<file path="config.mk">
export PLATFORM = asap7
export DESIGN_NAME = dm_sba_engine
export DESIGN_NICKNAME = d
export VERILOG_FILES = /design/src/rtl/dm_pkg.sv /design/src/rtl/dm_sba_lane.sv /design/src/rtl/dm_sba_engine.sv
export SDC_FILE = /design/constraint.sdc
export NUM_CORES = 1
export LEC_CHECK = 0
export BUFFER_PORTS_ARGS = -buffer_cell BUFx2_ASAP7_75t_R
export CORE_MARGIN = 2
export CORE_UTILIZATION = 30
export CORNER = TC
export DETAILED_ROUTE_END_ITERATION = 7
export GPL_TIMING_DRIVEN = 1
export PLACE_DENSITY = 0.49
export REMOVE_ABC_BUFFERS = 1
export SYNTH_ARGS = -nofsm -noshare
export SYNTH_HDL_FRONTEND = slang
export SYNTH_SLANG_ARGS = --single-unit
</file>
<file path="constraint.sdc">
# times in ps, capacitances in fF
create_clock -name clk_i -period 335 [get_ports clk_i]
set_input_delay 83.75 -clock clk_i [delete_from_list [all_inputs] [get_ports clk_i]]
set_output_delay 83.75 -clock clk_i [all_outputs]
set_load 1 [all_outputs]
</file>
<file path="src/rtl/dm_pkg.sv">
// Shared debug-module types: system-bus error codes, access sizes and SBA FSM states.
package dm_pkg;

    typedef enum logic [2:0] {
        SBERR_NONE       = 3'd0,
        SBERR_TIMEOUT    = 3'd1,
        SBERR_BADADDR    = 3'd2,
        SBERR_MISALIGNED = 3'd3,
        SBERR_SIZE       = 3'd4,
        SBERR_OTHER      = 3'd7
    } sberror_e;

    typedef enum logic [2:0] {
        SBA_8   = 3'd0,
        SBA_16  = 3'd1,
        SBA_32  = 3'd2,
        SBA_64  = 3'd3,
        SBA_128 = 3'd4
    } sbaccess_e;

    typedef enum logic [1:0] {
        SBA_IDLE,
        SBA_REQ,
        SBA_WAIT_RESP
    } sba_state_e;

    function automatic int unsigned access_bytes(input logic [2:0] acc);
        return 32'd1 << acc;
    endfunction

endpackage

</file>
<file path="src/rtl/dm_sba_lane.sv">
// Byte-lane steering for the system-bus master: byte enables, write-data
// placement and read-data extraction for a naturally aligned access.
module dm_sba_lane import dm_pkg::*; #(
    parameter int BusWidth = 32
) (
    input  logic [2:0]                        access_i,
    input  logic [$clog2(BusWidth/8)-1:0]     offset_i,
    input  logic [BusWidth-1:0]               wdata_i,
    input  logic [BusWidth-1:0]               rdata_i,
    output logic [BusWidth/8-1:0]             be_o,
    output logic [BusWidth-1:0]               wdata_o,
    output logic [BusWidth-1:0]               rdata_o
);

    localparam int unsigned NumBytes = BusWidth / 8;

    logic [NumBytes-1:0] size_mask;
    logic [BusWidth-1:0] data_mask;

    always_comb begin
        size_mask = '0;
        data_mask = '0;
        for (int unsigned i = 0; i < NumBytes; i++) begin
            size_mask[i]        = (i < access_bytes(access_i));
            data_mask[i*8 +: 8] = {8{size_mask[i]}};
        end
    end

    assign be_o    = size_mask << offset_i;
    assign wdata_o = wdata_i << {offset_i, 3'b000};
    assign rdata_o = (rdata_i >> {offset_i, 3'b000}) & data_mask;

endmodule

</file>
<file path="src/rtl/dm_sba_engine.sv">
// System-bus access engine: turns sbaddress/sbdata CSR accesses into single
// master-bus transfers, with access checks, per-phase timeout and autoincrement.
module dm_sba_engine import dm_pkg::*; #(
    parameter int BusWidth       = 32,
    parameter int TimeoutCycles  = 1024,
    parameter bit ReadByteEnable = 1'b1
) (
    input  logic                  clk_i,
    input  logic                  rst_i,
    input  logic [BusWidth-1:0]   sbaddress_i,
    input  logic                  sbaddress_write_valid_i,
    input  logic                  sbreadonaddr_i,
    input  logic                  sbautoincrement_i,
    input  logic [2:0]            sbaccess_i,
    input  logic                  sbreadondata_i,
    input  logic [BusWidth-1:0]   sbdata_i,
    input  logic                  sbdata_read_valid_i,
    input  logic                  sbdata_write_valid_i,
    output logic [BusWidth-1:0]   sbaddress_o,
    output logic [BusWidth-1:0]   sbdata_o,
    output logic                  sbdata_valid_o,
    output logic                  sbbusy_o,
    output logic                  sberror_valid_o,
    output logic [2:0]            sberror_o,
    output logic                  master_req_o,
    output logic [BusWidth-1:0]   master_add_o,
    output logic                  master_we_o,
    output logic [BusWidth-1:0]   master_wdata_o,
    output logic [BusWidth/8-1:0] master_be_o,
    input  logic                  master_gnt_i,
    input  logic                  master_r_valid_i,
    input  logic                  master_r_err_i,
    input  logic                  master_r_other_err_i,
    input  logic [BusWidth-1:0]   master_r_rdata_i
);

    localparam int OffW = $clog2(BusWidth / 8);
    localparam int CntW = (TimeoutCycles > 1) ? $clog2(TimeoutCycles) : 1;
    localparam logic [CntW-1:0] CntLast = CntW'((TimeoutCycles > 0) ? TimeoutCycles - 1 : 0);

    sba_state_e          state_q, state_d;
    logic [BusWidth-1:0] addr_q, add_q, wdata_q, sbdata_q, start_addr, amask;
    logic [2:0]          access_q;
    logic                we_q, data_valid_q, err_valid_q;
    sberror_e            err_q, err_code;
    logic [CntW-1:0]     cnt_q;
    logic                start, start_we, load_addr, launch, err_set, ok_done, rd_done, cnt_clr;
    logic                timeout_hit;

    logic [BusWidth/8-1:0] lane_be;
    logic [BusWidth-1:0]   lane_wdata, lane_rdata;

    dm_sba_lane #(.BusWidth(BusWidth)) u_lane (
        .access_i (access_q),
        .offset_i (add_q[OffW-1:0]),
        .wdata_i  (wdata_q),
        .rdata_i  (master_r_rdata_i),
        .be_o     (lane_be),
        .wdata_o  (lane_wdata),
        .rdata_o  (lane_rdata)
    );

    assign timeout_hit = (TimeoutCycles != 0) && (cnt_q == CntLast);

    always_comb begin
        state_d    = state_q;
        start      = 1'b0;
        start_we   = 1'b0;
        load_addr  = 1'b0;
        launch     = 1'b0;
        start_addr = addr_q;
        amask      = '0;
        err_set    = 1'b0;
        err_code   = SBERR_NONE;
        ok_done    = 1'b0;
        rd_done    = 1'b0;
        cnt_clr    = 1'b0;
        case (state_q)
            SBA_IDLE: begin
                // An address write shadows any data trigger in the same cycle.
                if (sbaddress_write_valid_i) begin
                    load_addr  = 1'b1;
                    start_addr = sbaddress_i;
                    start      = sbreadonaddr_i;
                end else if (sbdata_write_valid_i) begin
                    start    = 1'b1;
                    start_we = 1'b1;
                end else if (sbdata_read_valid_i && sbreadondata_i) begin
                    start = 1'b1;
                end
                if (start) begin
                    amask = (BusWidth'(1) << sbaccess_i) - BusWidth'(1);
                    if (sbaccess_i > 3'(OffW)) begin
                        err_set  = 1'b1;
                        err_code = SBERR_SIZE;
                    end else if (|(start_addr & amask)) begin
                        err_set  = 1'b1;
                        err_code = SBERR_MISALIGNED;
                    end else begin
                        launch  = 1'b1;
                        cnt_clr = 1'b1;
                        state_d = SBA_REQ;
                    end
                end
            end
            SBA_REQ: begin
                if (master_gnt_i) begin
                    cnt_clr = 1'b1;
                    state_d = SBA_WAIT_RESP;
                end else if (timeout_hit) begin
                    err_set  = 1'b1;
                    err_code = SBERR_TIMEOUT;
                    state_d  = SBA_IDLE;
                end
            end
            SBA_WAIT_RESP: begin
                if (master_r_valid_i) begin
                    state_d = SBA_IDLE;
                    if (master_r_other_err_i) begin
                        err_set  = 1'b1;
                        err_code = SBERR_OTHER;
                    end else if (master_r_err_i) begin
                        err_set  = 1'b1;
                        err_code = SBERR_BADADDR;
                    end else begin
                        ok_done = 1'b1;
                        rd_done = !we_q;
                    end
                end else if (timeout_hit) begin
                    err_set  = 1'b1;
                    err_code = SBERR_TIMEOUT;
                    state_d  = SBA_IDLE;
                end
            end
            default: state_d = SBA_IDLE;
        endcase
    end

    always_ff @(posedge clk_i) begin
        if (rst_i) state_q <= SBA_IDLE;
        else       state_q <= state_d;
    end

    always_ff @(posedge clk_i) begin
        if (rst_i) begin
            addr_q       <= '0;
            add_q        <= '0;
            wdata_q      <= '0;
            access_q     <= '0;
            we_q         <= 1'b0;
            cnt_q        <= '0;
            sbdata_q     <= '0;
            data_valid_q <= 1'b0;
            err_valid_q  <= 1'b0;
            err_q        <= SBERR_NONE;
        end else begin
            err_valid_q  <= err_set;
            data_valid_q <= rd_done;
            if (err_set) err_q    <= err_code;
            if (rd_done) sbdata_q <= lane_rdata;
            if (load_addr)
                addr_q <= sbaddress_i;
            else if (ok_done && sbautoincrement_i)
                addr_q <= addr_q + BusWidth'(access_bytes(access_q));
            // Transfer attributes are frozen at launch so the bus sees stable values.
            if (launch) begin
                add_q    <= start_addr;
                we_q     <= start_we;
                access_q <= sbaccess_i;
                wdata_q  <= sbdata_i;
            end
            if (cnt_clr || state_q == SBA_IDLE) cnt_q <= '0;
            else                                cnt_q <= cnt_q + CntW'(1);
        end
    end

    assign sbaddress_o     = addr_q;
    assign sbdata_o        = sbdata_q;
    assign sbdata_valid_o  = data_valid_q;
    assign sberror_valid_o = err_valid_q;
    assign sberror_o       = err_q;
    assign sbbusy_o        = (state_q != SBA_IDLE);

    assign master_req_o   = (state_q == SBA_REQ);
    assign master_add_o   = master_req_o ? add_q : '0;
    assign master_we_o    = master_req_o & we_q;
    assign master_wdata_o = master_we_o ? lane_wdata : '0;
    assign master_be_o    = !master_req_o ? '0 :
                            (we_q || ReadByteEnable) ? lane_be : '1;

endmodule

</file>
==> impl_metrics.json <==
{
  "status": "finished, violations left",
  "failed_checks": "negative setup slack",
  "cts_tree": "built",
  "setup-violations-final": 86,
  "post-dp-hpwl_mm": 3.352,
  "finalSetupTns_ps": -3395,
  "hold_path_depth": 3,
  "cts_sinks": 149,
  "seq_power_share_pct": 38.7,
  "die_x_microns": 24.98,
  "path_class": "reg2out",
  "hold_viol": 0,
  "netlist_instances": 1091,
  "ir_worst_vdd_uv": 3640,
  "p_switching_mw": 0.4316,
  "synth_flop_cell": "DFFHQNx1",
  "ys_ff_latch": 149,
  "first_global_vias": 10550,
  "fmax_mhz": 2522,
  "drt-total-wl_mm": 4.467,
  "ant_nets": 0,
  "grt_usage_pct": 8.482,
  "viasPerCell": 7.329,
  "slew_headroom_pct": 71.80,
  "grt_pass1_wl_mm": 6.456,
  "multiInputGateArea_sq_um": 78.69,
  "netSwitchingFraction_pct": 28.11,
  "num_vias": 11810,
  "ios": 251,
  "syn_area_per_cell_sq_um": 0.1210,
  "gp_congestion": 0.5704,
  "clk_pin_slew_worst_paths_ps": 17,
  "drc": 0,
  "internal-power_mw": 1.103,
  "async_flop_share_pct": 0,
  "regArea_sq_um": 43.48,
  "grt_max_degree": 44,
  "numCtsBuffers": 17,
  "synth_seq_area_share_pct": 32.90,
  "pwr-share-clk_pct": 37.2,
  "comb_power_share_pct": 24.1,
  "yosys_warnings": 1,
  "grt-ovfl-total": 0,
  "nFillCells": 2234,
  "period_needed_ps": 396.5,
  "syn_area_sq_um": 132.1,
  "cp-end-kind": "output port",
  "drv_cap": 0,
  "worstHoldPathType": "in2reg",
  "grt_setup_unrepaired": "true",
  "tightest_slew_ps": 90.23,
  "area_delta_synth_final_pct": 34.45,
  "coreArea_sq_um": 434.5,
  "r2r_cells": 11,
  "drive_gt1_share_pct": 52.88,
  "firstDrtPassIters": 4,
  "root_buffer": "BUFx4",
  "start_util_pct": 30.39,
  "final.setup_skew_ps": 6.321,
  "antennaDiodeCount": 0,
  "drtIter0Drc": 230,
  "arrival_ps": 313,
  "port_buffers": 250,
  "die_area_sq_um": 624.0,
  "clk_latency_ps": 91,
  "powerDensity_nw_per_um2": 8646,
  "cp_max_fo": 8,
  "total_leakage_power_nw": 190.1,
  "die_h_microns": 24.98,
  "slew_viol_final": 0,
  "cp-start-kind": "register",
  "fin_nets": 1556,
  "wl_per_cell_microns": 2.771,
  "num_rows": 77,
  "layout_setup_ws_ps": -61.47,
  "crit_required_ps": 251,
  "period_share_pct": 118.3,
  "htree_levels": 4,
  "clockBufferDepth": 2,
  "ys_types": 36,
  "dp_slack_ps": -47.86
}
==> path summary, 6_finish.rpt <==
path | from | end | slack [ps]
hold / removal | sbaddress_i[23] | sbaddress_o[23]$_SDFFE_PP0P_ | 19
hold reg to reg | sbdata_o[27]$_SDFFE_PP0P_ | sbdata_o[27]$_SDFFE_PP0P_ | 63
setup reg to reg | access_q[0]$_SDFFE_PP0P_ | sbaddress_o[29]$_SDFFE_PP0P_ | -17
setup / recovery | add_q[1]$_SDFFE_PP0P_ | master_wdata_o[10] | -61
==> Yosys cell counts (3+ instances only) <==
| master | count | area (sq um) |
|---|---|---|
| BUFx3 | 5 | 0.4374 |
| AO21x1 | 66 | 5.774 |
| OR5x1 | 7 | 0.8165 |
| AND4x1 | 8 | 0.8165 |
| OR3x1 | 66 | 5.774 |
| AOI21x1 | 19 | 2.216 |
| OA21x2 | 48 | 4.899 |
| OR2x2 | 30 | 2.624 |
| AND2x2 | 50 | 4.374 |
| OR4x1 | 14 | 1.429 |
| AO221x1 | 5 | 0.7290 |
| NOR2x1 | 54 | 4.724 |
| AND5x1 | 4 | 0.4666 |
| OA211x2 | 115 | 13.41 |
| XNOR2x2 | 13 | 2.085 |
| AO32x1 | 28 | 3.266 |
| AO22x1 | 10 | 1.312 |
| AND3x1 | 37 | 3.237 |
| INVx1 | 116 | 5.074 |
| NAND2x1 | 98 | 8.573 |
| BUFx2 | 84 | 6.124 |
| INVx2 | 3 | 0.1750 |
| AOI211x1 | 39 | 6.823 |
| OAI21x1 | 9 | 1.050 |
| DFFHQNx1 | 149 | 43.45 |
==> power groups by stage <==
stage	registers, mW	logic, mW	clock network, mW
2_1_floorplan	0.623	0.194	0
3_3_place_gp	0.611	0.328	0
3_5_place_dp	0.610	0.327	0
4_1_cts	0.595	0.368	0.580
5_1_grt	0.595	0.388	0.599
6_report	0.595	0.369	0.571
==> metrics by stage <==
stage	cell area [sq um]	power (mW)	hold WS [ps]	cells	utilization [%]
after floorplan	125.3	0.8171	57.99	1001	-
after global placement	161.8	0.9389	60.68	1540	37.24
after detailed placement	161.8	0.9374	60.21	1540	37.24
after CTS	176.3	1.542	10.68	1601	40.59
after global routing	177.5	1.582	8.617	1612	40.86
final	177.5	1.535	19.30	1612	40.86
==> cells by family after synthesis <==
group                     share of synthesized area [%]
DFF                                               32.90
and+or+nand+nor                                   25.38
buffers and inverters                             9.054
xor gates and xnor gates                          1.700
AOI/OAI and AO/OA                                 30.96
==> metal layers <==
| metal | wire length, microns | vias to the layer above | GRT usage, % | share of wire, % |
|---|---|---|---|---|
| M1 | - | 4559 | - | - |
| M2 | 1763 | 6395 | 19.05 | 39 |
| M3 | 1958 | 718 | 15.55 | 44 |
| M4 | 565 | 142 | 4.551 | 13 |
| M5 | 179 | 0 | 2.560 | 4.0 |
| M6 | 0 | 0 | 0 | 0 |
| M7 | 0 | - | 0 | 0 |
==> cells in the final DEF (no fill, tap or decap), types with 19 or more instances in the layout <==
cell type / instances
INVx1: 107
AND3x1: 37
NOR2x2: 31
AOI211x1: 39
NAND2x1: 96
BUFx10: 19
AO32x1: 28
AO21x1: 64
NOR2x1: 23
DFFHQNx1: 147
OR2x2: 30
BUFx2: 191
BUFx3: 180
OA211x2: 115
BUFx6f: 34
AND2x2: 49
OA21x2: 48
AOI21x1: 19
OR3x1: 66
==> worst max-delay path: stages (launching register included) <==
cell,delay [ps]
DFFHQNx2,70
BUFx6f,31
INVx3,9
OR3x1,18
INVx2,13
BUFx6f,22
OA211x2,36
BUFx3,19
==> what timing repair did <==
item	CTS	global route
endpoints found under the hold margin	0	0
gates cloned	7	1
setup endpoints to repair	84	92
pin swaps	20	9
setup buffers	22	11
hold buffers	0	0
resized for setup	151	11
==> registers in the layout (all words and copies together), names as in the netlist <==
name,flops
wdata_q,32
access_q,3
sbdata_valid_o,1
add_q,32
state_q,2
sbdata_o,32
sberror_valid_o,1
sberror_o,3
we_q,1
sbaddress_o,32
cnt_q,10
==> final cells by class <==
class	instances	share of cell area, %
sequential	149	24.49
tap	154	2.529
inverter	119	3.088
clock inverter	6	0.3203
timing repair buffer	425	22.22
clock buffer	26	3.030
multi-input combinational	733	44.32
No activity file was read; power rests on OpenSTA's default activity.
